File: src/rtl/vga_timing_pkg.sv
// Shared constants and types for the VGA raster timing generator.
package vga_timing_pkg;

  // Default 640x480@60 geometry (pixels / lines).
  localparam int DEF_H_VIS  = 640;
  localparam int DEF_H_FP   = 16;
  localparam int DEF_H_SYNC = 96;
  localparam int DEF_H_BP   = 48;
  localparam int DEF_V_VIS  = 480;
  localparam int DEF_V_FP   = 10;
  localparam int DEF_V_SYNC = 2;
  localparam int DEF_V_BP   = 33;

  localparam int H_TOTAL  = DEF_H_VIS + DEF_H_FP + DEF_H_SYNC + DEF_H_BP;  // 800
  localparam int V_TOTAL  = DEF_V_VIS + DEF_V_FP + DEF_V_SYNC + DEF_V_BP;  // 525
  localparam int HS_START = DEF_H_VIS + DEF_H_FP;                          // 656
  localparam int HS_END   = DEF_H_VIS + DEF_H_FP + DEF_H_SYNC - 1;         // 751
  localparam int VS_START = DEF_V_VIS + DEF_V_FP;                          // 490
  localparam int VS_END   = DEF_V_VIS + DEF_V_FP + DEF_V_SYNC - 1;         // 491

  typedef enum logic {
    START = 1'b0,
    RUN   = 1'b1
  } ctrl_state_t;

  // Inclusive range test on a 10-bit coordinate.
  function automatic logic in_span(input logic [9:0] v,
                                   input logic [9:0] lo,
                                   input logic [9:0] hi);
    return (v >= lo) && (v <= hi);
  endfunction

endpackage

File: src/rtl/vga_axis_counter.sv
// Modulo-N 10-bit axis counter. Exposes the registered count, the
// combinational next count (so downstream decode can be registered in
// step with the count) and a registered "at terminal count" flag.
module vga_axis_counter #(
  parameter int N = 800
) (
  input  logic       clk_i,
  input  logic       rst_i,
  input  logic       inc_i,
  output logic [9:0] cnt_o,
  output logic [9:0] nxt_o,
  output logic       wrap_o
);

  localparam logic [9:0] LAST = 10'(N - 1);

  logic [9:0] cnt_q, cnt_d;
  logic       wrap_q, wrap_d;

  // Next count; >= so an upset out-of-range value folds back to 0.
  always_comb begin
    cnt_d = cnt_q;
    if (inc_i) cnt_d = (cnt_q >= LAST) ? 10'd0 : cnt_q + 10'd1;
    wrap_d = (cnt_d >= LAST);
  end

  // Count and terminal flag registers.
  always_ff @(posedge clk_i or posedge rst_i) begin
    if (rst_i) begin
      cnt_q  <= 10'd0;
      wrap_q <= 1'b0;
    end else begin
      cnt_q  <= cnt_d;
      wrap_q <= wrap_d;
    end
  end

  assign cnt_o  = cnt_q;
  assign nxt_o  = cnt_d;
  assign wrap_o = wrap_q;

endmodule

File: src/rtl/vga_timing_gen.sv
// VGA raster timing source: sync, coordinates, active-video flag and
// line/frame strobes, all registered against the same pixel.
module vga_timing_gen
  import vga_timing_pkg::*;
#(
  parameter int H_VIS    = DEF_H_VIS,
  parameter int H_FP     = DEF_H_FP,
  parameter int H_SYNC   = DEF_H_SYNC,
  parameter int H_BP     = DEF_H_BP,
  parameter int V_VIS    = DEF_V_VIS,
  parameter int V_FP     = DEF_V_FP,
  parameter int V_SYNC   = DEF_V_SYNC,
  parameter int V_BP     = DEF_V_BP,
  parameter int SYNC_NEG = 1
) (
  input  logic       clk,
  input  logic       reset,
  output logic       hsync,
  output logic       vsync,
  output logic       display_on,
  output logic [9:0] hpos,
  output logic [9:0] vpos,
  output logic       line_tick,
  output logic       frame_tick,
  output logic [7:0] frame_count
);

  localparam int         H_TOT     = H_VIS + H_FP + H_SYNC + H_BP;
  localparam int         V_TOT     = V_VIS + V_FP + V_SYNC + V_BP;
  localparam logic [9:0] HS_LO     = 10'(H_VIS + H_FP);
  localparam logic [9:0] HS_HI     = 10'(H_VIS + H_FP + H_SYNC - 1);
  localparam logic [9:0] VS_LO     = 10'(V_VIS + V_FP);
  localparam logic [9:0] VS_HI     = 10'(V_VIS + V_FP + V_SYNC - 1);
  localparam logic [9:0] H_VIS_W   = 10'(H_VIS);
  localparam logic [9:0] V_VIS_W   = 10'(V_VIS);
  localparam logic       SYNC_IDLE = (SYNC_NEG != 0);

  ctrl_state_t state_q, state_d;
  logic        run;
  logic [9:0]  h_cnt, h_nxt, v_cnt, v_nxt;
  logic        h_wrap, v_wrap;

  logic       hsync_q, hsync_d, vsync_q, vsync_d;
  logic       on_q, on_d, lt_q, lt_d, ft_q, ft_d;
  logic [7:0] fc_q, fc_d;

  // Controller state register.
  always_ff @(posedge clk or posedge reset) begin
    if (reset) state_q <= START;
    else       state_q <= state_d;
  end

  // START lasts exactly one edge; counters hold at (0,0) while in it.
  always_comb begin
    state_d = state_q;
    run     = 1'b0;
    case (state_q)
      START:   state_d = RUN;
      RUN:     run     = 1'b1;
      default: state_d = START;
    endcase
  end

  vga_axis_counter #(.N(H_TOT)) u_h (
    .clk_i (clk),
    .rst_i (reset),
    .inc_i (run),
    .cnt_o (h_cnt),
    .nxt_o (h_nxt),
    .wrap_o(h_wrap)
  );

  vga_axis_counter #(.N(V_TOT)) u_v (
    .clk_i (clk),
    .rst_i (reset),
    .inc_i (run & h_wrap),
    .cnt_o (v_cnt),
    .nxt_o (v_nxt),
    .wrap_o(v_wrap)
  );

  // Decode from the next coordinates so outputs align with hpos/vpos.
  always_comb begin
    hsync_d = in_span(h_nxt, HS_LO, HS_HI) ^ SYNC_IDLE;
    vsync_d = in_span(v_nxt, VS_LO, VS_HI) ^ SYNC_IDLE;
    on_d    = (h_nxt < H_VIS_W) && (v_nxt < V_VIS_W);
    lt_d    = (h_nxt == 10'd0);
    ft_d    = lt_d && (v_nxt == 10'd0);
    // Last pixel of the last line rolling over; the START tick never counts.
    fc_d    = fc_q + {7'd0, run & h_wrap & v_wrap};
  end

  // Output registers.
  always_ff @(posedge clk or posedge reset) begin
    if (reset) begin
      hsync_q <= SYNC_IDLE;
      vsync_q <= SYNC_IDLE;
      on_q    <= 1'b0;
      lt_q    <= 1'b0;
      ft_q    <= 1'b0;
      fc_q    <= 8'd0;
    end else begin
      hsync_q <= hsync_d;
      vsync_q <= vsync_d;
      on_q    <= on_d;
      lt_q    <= lt_d;
      ft_q    <= ft_d;
      fc_q    <= fc_d;
    end
  end

  assign hsync       = hsync_q;
  assign vsync       = vsync_q;
  assign display_on  = on_q;
  assign hpos        = h_cnt;
  assign vpos        = v_cnt;
  assign line_tick   = lt_q;
  assign frame_tick  = ft_q;
  assign frame_count = fc_q;

endmodule

File: config.mk
export PLATFORM = ihp-sg13g2
export DESIGN_NAME = vga_timing_gen
export DESIGN_NICKNAME = d
export VERILOG_FILES = /design/src/rtl/vga_timing_pkg.sv /design/src/rtl/vga_axis_counter.sv /design/src/rtl/vga_timing_gen.sv
export SDC_FILE = /design/constraint.sdc
export NUM_CORES = 1
export LEC_CHECK = 0
export BUFFER_PORTS_ARGS = -buffer_cell sg13g2_buf_2
export CAP_MARGIN = 20
export CELL_PAD_IN_SITES_DETAIL_PLACEMENT = 0
export CELL_PAD_IN_SITES_GLOBAL_PLACEMENT = 2
export CORE_AREA = 35 35 104 158
export CTS_CLUSTER_SIZE = 5
export DETAILED_ROUTE_END_ITERATION = 10
export DIE_AREA = 0 0 139 193
export PLACE_DENSITY = 0.92
export SLEW_MARGIN = 25
export SYNTH_ARGS = -nofsm -noshare
export SYNTH_HDL_FRONTEND = slang
export SYNTH_SLANG_ARGS = --single-unit
File: constraint.sdc
create_clock -name clk -period 3.5 [get_ports clk]
set_clock_uncertainty 0.1 [all_clocks]
set_input_delay 0.35 -clock clk [delete_from_list [all_inputs] [get_ports clk]]
set_output_delay 0.35 -clock clk [all_outputs]
set_load 0.02 [all_outputs]
Word-level counts from Yosys, hierarchy flattened
Index checks and enable logic that the tools add are counted.

Add/subtract/negate cells: 3. $lt $le $gt $ge: 10. Mux-type cells: 5. Bitwise logic cells: 4. Reductions and logical operators: 6.

Operator list (count): $ge A10 B10 Y1 const B (5); $mux W10 (4); $add A10 B1 Y10 const B (2); $logic_not A10 Y1 (2); $ge A10 B9 Y1 const B (1); $le A10 B10 Y1 const B (1); $le A10 B9 Y1 const B (1); $lt A10 B10 Y1 const B (1); $lt A10 B9 Y1 const B (1); $add A8 B1 Y8 (1); $logic_and A1 B1 Y1 (4); $and A1 B1 Y1 (2); $not A1 Y1 (2); $mux W1 (1).

Bits in registers: 36. Output and inout port bits: 33. Word-level logic and storage cells: 39.

Logic depth before layout (Yosys ltp)
Gate-level depths: netlist of the first run.

Word-level depth: 6. Mapped depth: 8. Mapped depth without buffers: 5.

Hierarchy
Synthesis of the first run repeated with hierarchy kept, for this count alone.

Cell total of the unflattened synthesis: 183. Area, all modules: 3276.4 um2.

Modules (own cells, without submodules): vga_timing_gen (times used 1, cells an instance 57, area each 1135.8 um2, sequential area each 685.8 um2); vga_axis_counter at u_v (times used 1, cells an instance 63, area each 1084.8 um2, sequential area each 538.9 um2); vga_axis_counter at u_h (times used 1, cells an instance 63, area each 1055.8 um2, sequential area each 538.9 um2).

Worst setup path before layout of the first run
OpenSTA, ideal clock, no wires.

Path kind: reg2reg. From: register u_h.cnt_q[2], in the netlist u_h.cnt_o[2]. To: register ft_q, in the netlist frame_tick. Library setup time: 0.139 ns. Arrival: 1.043 ns. Data required time: 3.261 ns. Setup slack: 2.219 ns. Stages on the path, launching flop included: 8. Cell sequence: dfrbpq_1 -> and4_1 -> buf_2 -> nand2_1 -> a21oi_2 -> buf_2 -> o21ai_1 -> nor4_1.

Cells in the longest elaborated chain, start to end: 5. Elaborated cells between the ends (all ways): 6. Those cells by class: add/sub (1); order compare (1); mux (2); reduce/logical (2).

Ends and longest elaborated chain: from (decl) (line vga_axis_counter.sv:17) `logic [9:0] cnt_q, cnt_d;`; from (signal assigned) (line vga_axis_counter.sv:33) `cnt_q <= cnt_d;`; $add A10 B1 Y10 or $ge A10 B10 Y1 (tied branches) (line vga_axis_counter.sv:23) `if (inc_i) cnt_d = (cnt_q >= LAST) ? 10'd0 : cnt_q + 10'd1;`; $mux W10 (line vga_axis_counter.sv:23); $mux W10 (*) (line vga_axis_counter.sv:23); $logic_not A10 Y1 (*) (line vga_timing_gen.sv:87) `lt_d = (h_nxt == 10'd0);`; $logic_and A1 B1 Y1 (*) (line vga_timing_gen.sv:88) `ft_d = lt_d && (v_nxt == 10'd0);`; net ft_d (line vga_timing_gen.sv:44) `logic on_q, on_d, lt_q, lt_d, ft_q, ft_d;`; to (signal assigned) (line vga_timing_gen.sv:107) `ft_q <= ft_d;`; to (decl) (line vga_timing_gen.sv:44).

Mark *: on every way through the listed nets, which the timed path passes. The rest lies on a longest branch.

Worst setup path after layout of the first run
From: register state_q. To: register on_q, in the netlist display_on.

Cells in the longest elaborated chain, start to end: 5. Elaborated cells between the ends (all ways): 7. Those cells by class: order compare (2); mux (3); bitwise (1); reduce/logical (1).

Ends and longest elaborated chain: from (decl) (line vga_timing_gen.sv:38) `ctrl_state_t state_q, state_d;`; from (signal assigned) (line vga_timing_gen.sv:50) `else state_q <= state_d;`; $mux W1 (*) (line vga_timing_gen.sv:57) `case (state_q)`; $and A1 B1 Y1 (line vga_timing_gen.sv:76) `.inc_i (run & h_wrap),`; $mux W10 (line vga_axis_counter.sv:23); $lt A10 B9 Y1 (line vga_timing_gen.sv:86) `on_d = (h_nxt < H_VIS_W) && (v_nxt < V_VIS_W);`; $logic_and A1 B1 Y1 (*) (line vga_timing_gen.sv:86); net on_d (line vga_timing_gen.sv:44); to (signal assigned) (line vga_timing_gen.sv:105) `on_q <= on_d;`; to (decl) (line vga_timing_gen.sv:44).

Marked as above.

==> qor.csv, run 1 <==
metric,value,unit
max-fanout violation count,0,
WP data arrival,1.52,ns
largest family of logic cells by synthesized area,simple AND/OR/NAND/NOR gates,
simple-gate share of the synthesized area,24.3,%
Vias/cell,5.88,
CTS tree,built,
"most common cell after layout, fill and taps aside",dfrbpq_1,
cts hold-fix bufs,0,
largest net degree at the start of global routing,9,
Synth cell types,29,
max cap viols,0,
Yosys top cell area share,54.8,%
die width,139,µm
PostCTS Resize Cnt,0,
Pleak,286,nW
CP Class,reg -> reg,
# setup viols final,0,
final setup TNS,0,ns
num rows,31,
Core Region,8040,µm²
Tcrit/Tclk final,43.2,%
worst reg-to-reg path cell count,7,
initial antenna violation count,0,
Slew @ Worst Pin,0.242,ns
Cells after DPL,212,
gpl congestion,0.489,
final hold violation count,0,
Vias,1324,
register area share after synthesis,54.8,%
First-pass DRT Iterations,4,
xor and xnor fraction of the mapped netlist area,11.7,%
peak supply drop,0.00321,V
Critical Path Start Type,flop,
first-pass GRT wire length,9320,µm
Pwr Density,267,nW/µm²
most frequent cells in the layout,"dfrbpq_1, buf_2, nor2_1",
wire length per cell,27.5,µm
CP required,3.51,ns
Synth Area per Inst,18.4,µm²
cell accounting for the most synthesized area,dfrbpq_1,
post-CTS setup buffer count,0,
Overall Global Routing Usage,3.29,%
Detail Route Antenna Nets,0,
RSZ-0062 raised after global routing,no,
Slew Limit Headroom,90.3,%
warnings from Yosys,1,
Yosys reg bits,36,
r2r startpoint,state_q$_DFF_PP0_,
WHS,0.185,ns
WHS Path Cells,1,
# clock sinks,36,
DPL Wire Length,4910,µm
crit-path max FO,8,
hold endpoint,frame_count[7]$_DFF_PP0_,
cts bufs inserted,9,
n_taps,0,
DRT iter0 DRCs,114,
Area contributors post-synth,"dfrbpq_1, xnor2_1, xor2_1, nor2_1, nand3_1",
crit path time final,1.51,ns
cell area after synthesis,3220,µm²
"Slew Viols, Final",0,
reg2reg setup slack,1.99,ns
status,"finished, final reports clean",
DRC Markers,0,
Syn-to-layout area delta,13.8,%
hold_sp,frame_count[7]$_DFF_PP0_,
fill count,506,
IO Pins,35,
Non-Filler Instances,225,
Compound-Gate Fraction of Synth Area,4.85,%
nature of the critical path endpoint,flop,
vias in the first global route,1283,
Clock Path Buffers,2,
fmax,661,MHz
clock latency on the worst-skew pair,0.23,ns
htree depth,3,
share of cells above drive strength 1,20.9,%
grt total ovfl,0,
initial core utilization,40.0,%
DP Worst Slack,2.01,ns
Util after Layout,45.5,%
syn nets,177,
die height,193,µm
die area,26800,µm²
NumNets Final,225,
final wirelength,6190,µm
fin worst setup slack,1.99,ns
Clock Pin Slew Worst Setup and Hold Paths,0.04,ns
Min-Delay Path Class,reg -> reg,
port bufs,34,
R2R Path End,display_on$_DFF_PP0_,
Root Driver,buf_4,
ANT cells,0,
post-synthesis mux area share,0,%
Mapped Cells,175,
==> worst max-delay path by stage <==
stage,depth (start not counted),to,from
final,7,display_on$_DFF_PP0_,state_q$_DFF_PP0_
after global routing,7,display_on$_DFF_PP0_,state_q$_DFF_PP0_
after CTS,7,display_on$_DFF_PP0_,state_q$_DFF_PP0_
after detailed placement,7,display_on$_DFF_PP0_,state_q$_DFF_PP0_
after global placement,7,hsync$_DFF_PP1_,state_q$_DFF_PP0_
after floorplan,1,display_on$_DFF_PP0_,reset
==> sequential cells by signal, indices dropped and copies added (netlist names) <==
| register | cells |
|---|---|
| display_on | 1 |
| state_q | 1 |
| line_tick | 1 |
| u_v.cnt_o | 10 |
| u_v.wrap_o | 1 |
| frame_count | 8 |
| hsync | 1 |
| frame_tick | 1 |
| vsync | 1 |
| u_h.cnt_o | 10 |
| u_h.wrap_o | 1 |
==> power breakdown <==
group / switching (mW) / internal [mW] / total, mW
sequential: 0.0382 / 0.610 / 0.649
clock: 0.0927 / 0.0974 / 0.190
combinational: 0.0790 / 0.0583 / 0.137
total: 0.210 / 0.766 / 0.976
==> area by class of cell <==
class,instances,area (µm²),share of cell area (%)
multi-input cells,123,1320,35.9
tie cells,1,7.26,0.198
clock buffers,9,131,3.57
clock inverters,4,21.8,0.595
repair buffers,43,374,10.2
inverters,9,49.0,1.34
flip-flops and latches,36,1760,48.2
==> synth_stat cells <==
| cell type | instances |
|---|---|
| xnor2_1 | 14 |
| nor4_1 | 5 |
| nor3_1 | 3 |
| nand4_1 | 6 |
| dfrbpq_1 | 36 |
| tiehi | 1 |
| inv_1 | 9 |
| a221oi_1 | 1 |
| o21ai_1 | 2 |
| nor2_1 | 20 |
| or3_1 | 5 |
| or2_1 | 4 |
| a21oi_2 | 1 |
| and4_2 | 1 |
| buf_2 | 4 |
| buf_8 | 2 |
| nor2b_1 | 1 |
| and2_2 | 1 |
| a21oi_1 | 8 |
| nand2_1 | 11 |
| and3_1 | 2 |
| a21o_1 | 2 |
| nor4_2 | 1 |
| a22oi_1 | 1 |
| nand3_1 | 10 |
| xor2_1 | 12 |
| and4_1 | 5 |
| nand2b_1 | 2 |
| and2_1 | 5 |
==> per-layer routing <==
metal | wire, µm | share of wire [%] | GRT usage, %
Metal2 | 3660 | 59 | 9.41
Metal3 | 2430 | 39 | 4.35
Metal4 | 100 | 1.6 | 0
Metal5 | 0 | 0 | 0
==> critical path, stage by stage (launching register included) <==
cell and delay, ns:
dfrbpq_1 0.19, buf_1 0.14, and2_2 0.20, nand2_1 0.11, a21oi_1 0.19, buf_1 0.20, or2_1 0.14, and4_1 0.13
==> kinds of logic (layout without fill, tap and decap cells) <==
group,Yosys count,count (layout)
other,1,1
DFF,36,36
xor gates and xnor gates,26,26
and+or+nand+nor,82,82
AOI/OAI and AO/OA,15,15
buffers and inverters,15,65
==> stage by stage <==
step,area (µm²),total power [mW]
global route,3660,1.02
global placement,3510,0.796
floorplan,3220,0.741
CTS,3660,0.990
detailed placement,3510,0.796
finish,3660,0.976
Note: power is estimated with default switching activity, not from simulation.
==> inputs of run 2 (changes only) <==
Settings changed: ABC_AREA from default to 1, CORE_AREA 35 35 104 158 to 35 35 109 166, DIE_AREA 0 0 139 193 to 0 0 144 201, PLACE_DENSITY 0.92 to 0.86.
Clock period 3.5 ns to 1.5 ns, I/O delays scaled along.
==> qor.csv, run 2 <==
metric,value,unit,change
"Slowest-stage cell, CP",dfrbpq_2,,
Pleak,342,nW,+20%
gpl congestion,0.486,,-0.61%
first-pass GRT wire length,10400,µm,+12%
Critical Path Start Type,flop,,
n_taps,0,,unchanged
DRT iter0 DRCs,44,,-61%
WP buf/inv,1,,-1
WL Metal4,162,µm,+62%
Core Region,9220,µm²,+15%
Vias/cell,5.25,,-11%
max cap viols,0,,unchanged
Syn-to-layout area delta,21.0,%,
initial core utilization,34.8,%,-5.2 points
CP required,1.50,ns,-2.01 ns
htree depth,3,,unchanged
DP Worst Slack,0.0604,ns,-1.95 ns
Cells after DPL,265,,+25%
final wirelength,6920,µm,+12%
final instance area,3890,µm²,+6.2%
WP data arrival,1.41,ns,-0.11 ns
die height,201,µm,+4.1%
Root Driver,buf_4,,
crit-path max FO,5,,-3
Mapped Cells,210,,+20%
Synth cell types,22,,-24%
fill count,618,,+22%
Metal2 wire length,4430,µm,+21%
critical path's largest stage delay,0.22,ns,+0.02 ns
DRC Markers,0,,unchanged
# setup viols final,0,,unchanged
vias in the first global route,1438,,+12%
CP cell instances,nand2_2 > nor3_2 > nand3_1 > buf_2 > nor3_2 > nand3_1 > nand2_1 > nor2b_2 > nor2b_2 > nand2_2 > nor2_2,,
placed instance area,3670,µm²,+4.6%
reg2reg setup slack,0.1,ns,-1.89 ns
Vias,1470,,+11%
main flop type after synthesis,dfrbpq_1,,
Clock Pin Slew Worst Setup and Hold Paths,0.04,ns,about the same
Commonest cells post-synth,"nand2_1, inv_1, dfrbpq_1",,
die area,28900,µm²,+7.9%
Tcrit/Tclk final,93.5,%,+50 points
warnings from Yosys,1,,unchanged
Overall Global Routing Usage,3.39,%,+0.098 points
NumNets Final,280,,+24%
"Slew Viols, Final",0,,unchanged
First-pass DRT Iterations,4,,unchanged
area of the multi-input gates,1260,µm²,-3.9%
Slew @ Worst Pin,0.206,ns,-0.0362 ns
register area share after synthesis,54.9,%,+0.092 points
grt total ovfl,0,,unchanged
num rows,33,,+6.5%
peak supply drop,0.00527,V,+64%
Min-Delay Path Class,reg -> reg,,
top-count cell post-synth,nand2_1,,
cell area after synthesis,3210,µm²,-0.17%
crit path time final,1.40,ns,-0.111 ns
syn nets,212,,+20%
Synth Area per Inst,15.3,µm²,-17%
Non-Filler Instances,280,,+24%
most frequent cells in the layout,"inv_1, buf_2, nand2_1",,
Area contributors post-synth,"dfrbpq_1, nand2_1, inv_1, nand3_1, nor2_1",,
largest net degree at the start of global routing,9,,unchanged
DPL Wire Length,5690,µm,+16%
"CP delay by family, top",simple AND/OR/NAND/NOR gates,,
wire length per cell,24.7,µm,-10%
Clock Path Buffers,2,,unchanged
cts bufs inserted,9,,unchanged
max-fanout violation count,0,,unchanged
clock latency on the worst-skew pair,0.22,ns,about the same
share of cells above drive strength 1,26.4,%,+5.5 points
initial antenna violation count,0,,unchanged
nature of the critical path endpoint,flop,,
Pwr Density,619,nW/µm²,+130%
IO Pins,35,,unchanged
Metal3 WL,2320,µm,-4.6%
fmax,713,MHz,+7.9%
"most common cell after layout, fill and taps aside",inv_1,,
RSZ-0062 raised after global routing,yes,,
# clock sinks,36,,unchanged
FF+latch area,1770,µm²,+0.31%
Slew Limit Headroom,91.8,%,+1.4 points
Detail Route Antenna Nets,0,,unchanged
status,"finished, final reports clean",,
port bufs,34,,unchanged
final hold violation count,0,,unchanged
Yosys reg bits,36,,unchanged
Yosys top cell area share,54.9,%,+0.092 points
ANT cells,0,,unchanged
Pwr Total,2.41,mW,+150%
cell accounting for the most synthesized area,dfrbpq_1,,
fin worst setup slack,0.0972,ns,-1.89 ns
CTS tree,built,,
die width,144,µm,+3.6%
CP Class,reg -> reg,,
-- run 2: where the power goes --
part           internal [mW]  switching, mW
Combinational          0.177          0.293
Sequential              1.43         0.0538
Clock                  0.228          0.224
Total                   1.84          0.571
-- run 2: cells by family (layout without fill, tap and decap cells) --
logic type,Yosys count,after routing,share of synthesized area [%]
simple gates,118,118,32.0
buf+inv,39,109,6.89
flops,36,36,54.9
xor+xnor,9,9,4.07
compound gates,7,7,1.98
other cells,1,1,0.226
-- run 2: layout make-up --
type	count	area share [%]
clock buffers	9	3.36
clock inverters	4	0.560
inverters	38	5.32
multi-input cells	134	32.5
flip-flops and latches	36	45.5
tie cells	1	0.187
repair buffers	58	12.6
-- run 2: repair_timing --
item                                    CTS  global route
setup buffers                             0             2
gates resized for setup                   0            14
endpoints found under the setup margin    0            11
hold buffers                              0             0
-- run 2: layer usage --
| layer | part of all wire [%] | vias up | track usage, % |
|---|---|---|---|
| Metal5 | 0 | - | 0 |
| Metal4 | 2.3 | 0 | 0 |
| Metal3 | 34 | 23 | 4.03 |
| Metal1 | - | 819 | - |
| Metal2 | 64 | 628 | 10.4 |
-- run 2: worst register-to-register path, delay by kind of cell (launching register included) --
family	cells	stage delay [ns]
buffers and inverters	1	0.12
AND/OR/NAND/NOR	10	0.84
flip-flops	1	0.22
-- run 2: worst paths after layout --
path | startpoint | to | cells after the start
setup reg to reg | state_q$_DFF_PP0_ | frame_tick$_DFF_PP0_ | 11
max in group asynchronous | reset | u_v.cnt_o[7]$_DFF_PP0_ | 3
hold reg to reg | frame_count[7]$_DFF_PP0_ | frame_count[7]$_DFF_PP0_ | 1
setup / recovery | state_q$_DFF_PP0_ | frame_tick$_DFF_PP0_ | 11
hold / removal | frame_count[7]$_DFF_PP0_ | frame_count[7]$_DFF_PP0_ | 1
min in group asynchronous | reset | u_v.wrap_o$_DFF_PP0_ | 2
-- run 2: stage by stage --
stage               hold slack (ns)  TNS, ns  util, %
global route                  0.205  -0.0146     42.2
detailed placement            0.174        0     39.8
floorplan                     0.190        0        -
CTS                           0.185        0     41.5
finish                        0.180        0     42.2
global placement              0.172        0     39.8
==> inputs of run 3 (changes only) <==
Settings changed: ABC_AREA 1 to default, CORE_AREA 35 35 109 166 to 35 35 107 163, CTS_CLUSTER_DIAMETER from default to 150, DIE_AREA 0 0 144 201 to 0 0 142 198.
==> qor.csv, run 3 (synthesis gave the netlist of run 1 again) <==
metric,value,unit,change
status,"finished, final reports clean",,
cell-internal power,1.79,mW,-2.5%
R2R Path End,display_on$_DFF_PP0_,,
IO Pins,35,,unchanged
WP data arrival,1.40,ns,about the same
First-pass DRT Iterations,4,,unchanged
Syn-to-layout area delta,14.7,%,
most frequent cells in the layout,"dfrbpq_1, buf_2, nor2_1",,
wire length per cell,29.6,µm,+20%
DPL Wire Length,5300,µm,-6.9%
WHS,0.194,ns,+0.0143 ns
crit path time final,1.39,ns,-0.00942 ns
CTS tree,built,,
initial core utilization,36.1,%,+1.2 points
Metal2 wire length,4150,µm,-6.5%
Util after Layout,41.4,%,-0.80 points
peak supply drop,0.00659,V,+25%
Clock Path Buffers,2,,unchanged
"Slew Viols, Final",0,,unchanged
switch share,22.0,%,-1.7 points
DP Worst Slack,0.134,ns,+0.0741 ns
DRT iter0 DRCs,51,,+16%
die height,198,µm,-1.5%
htree depth,3,,unchanged
Slew @ Worst Pin,0.232,ns,+0.0256 ns
vias in the first global route,1343,,-6.6%
WHS Path Cells,1,,unchanged
Clk network pwr share,19.6,%,+0.8 points
Core Region,8920,µm²,-3.2%
"most used cell, CP",and4_1,,
nature of the critical path endpoint,flop,,
final wirelength,6690,µm,-3.4%
WL Metal4,112,µm,-31%
FF+latch area,1760,µm²,-0.31%
CP required,1.50,ns,about the same
ANT cells,0,,unchanged
share of cells above drive strength 1,22.6,%,-3.9 points
final hold violation count,0,,unchanged
Tcrit/Tclk final,92.9,%,-0.63 points
n_taps,0,,unchanged
hold endpoint,frame_count[7]$_DFF_PP0_,,
"Slowest-stage cell, CP",dfrbpq_1,,
largest net degree at the start of global routing,9,,unchanged
Detail Route Antenna Nets,0,,unchanged
highest routed layer,Metal4,,
# clock sinks,36,,unchanged
Cells after DPL,213,,-20%
Non-Filler Instances,226,,-19%
Metal3 WL,2430,µm,+4.4%
Min-Delay Path Class,reg -> reg,,
CP Class,reg -> reg,,
Root Driver,buf_4,,
Clock Pin Slew Worst Setup and Hold Paths,0.04,ns,about the same
Pwr Density,623,nW/µm²,+0.57%
Vias/cell,5.92,,+13%
max-fanout violation count,0,,unchanged
worst setup path start,u_h.cnt_o[2]$_DFF_PP0_,,
switching pwr,0.507,mW,-11%
reg2reg setup slack,0.11,ns,about the same
Vias,1338,,-9.0%
DRC Markers,0,,unchanged
initial antenna violation count,0,,unchanged
Seq pwr share,66.1,%,+4.4 points
fin worst setup slack,0.107,ns,+0.00942 ns
max cap viols,0,,unchanged
first-pass GRT wire length,9720,µm,-6.5%
r2r startpoint,u_h.cnt_o[2]$_DFF_PP0_,,
critical path's largest stage delay,0.27,ns,+0.05 ns
Slew Limit Headroom,90.8,%,-1.0 points
worst reg-to-reg path cell count,5,,-6
Pleak,338,nW,-1.2%
hold_sp,frame_count[7]$_DFF_PP0_,,
area of the multi-input gates,1320,µm²,+4.2%
clock latency on the worst-skew pair,0.23,ns,about the same
die area,28100,µm²,-2.9%
logic gate share of total power,14.3,%,-5.2 points
fmax,718,MHz,+0.68%
grt total ovfl,0,,unchanged
cts bufs inserted,9,,unchanged
final setup TNS,0,ns,unchanged
CP cell instances,and4_2 > and4_1 > xnor2_1 > or3_1 > and4_1,,
crit-path max FO,7,,+2
gpl congestion,0.499,,+2.6%
fill count,577,,-6.6%
RSZ-0062 raised after global routing,no,,
die width,142,µm,-1.4%
port bufs,34,,unchanged
Overall Global Routing Usage,3.33,%,-0.060 points
num rows,33,,unchanged
NumNets Final,226,,-19%
Critical Path Start Type,flop,,
post-CTS setup buffer count,0,,unchanged
# setup viols final,0,,unchanged
## run 3: through the flow
step / power [mW] / cell area, µm²
5_1_grt: 2.40 / 3690
3_3_place_gp: 1.87 / 3540
3_5_place_dp: 1.87 / 3540
6_report: 2.30 / 3690
2_1_floorplan: 1.73 / 3220
4_1_cts: 2.32 / 3690
## run 3: how the worst max path moves through the flow
stage                                      end  slack (ns)
after floorplan           frame_tick$_DFF_PP0_        0.22
after global placement    display_on$_DFF_PP0_        0.13
after detailed placement  display_on$_DFF_PP0_        0.13
after CTS                      vsync$_DFF_PP1_        0.10
after global routing           hsync$_DFF_PP1_      0.0006
final                     display_on$_DFF_PP0_        0.11
## run 3: power by group through the flow
stage / registers (mW) / clock network, mW / logic, mW
CTS: 1.52 / 0.466 / 0.338
floorplan: 1.56 / 0 / 0.169
global route: 1.53 / 0.507 / 0.363
finish: 1.52 / 0.450 / 0.329
global placement: 1.53 / 0 / 0.336
detailed placement: 1.53 / 0 / 0.335
## run 3: per-layer routing
layer	up-vias	global-route usage [%]
Metal1	724	-
Metal2	592	9.40
Metal3	22	4.44
Metal4	0	0
Metal5	-	0
## run 3: worst max-delay path, delay by kind of cell, from the launching register on
family / cells / cell delay, ns
simple gates: 4 / 0.78
flops: 1 / 0.27
xor+xnor: 1 / 0.12
## run 3: layout make-up
cell class / instances / area share [%]
clock buffer: 9 / 3.54
clock inverter: 4 / 0.590
inverter: 9 / 1.33
multi-input combinational: 123 / 35.7
sequential: 36 / 47.8
tie: 1 / 0.197
timing repair buffer: 44 / 10.9
## run 3: what timing repair did
item / 4_1_cts / 5_1_grt
endpoints found under the setup margin: 0 / 1
gates resized for setup: 0 / 1
endpoints found under the hold margin: 0 / 0
hold buffers: 0 / 0
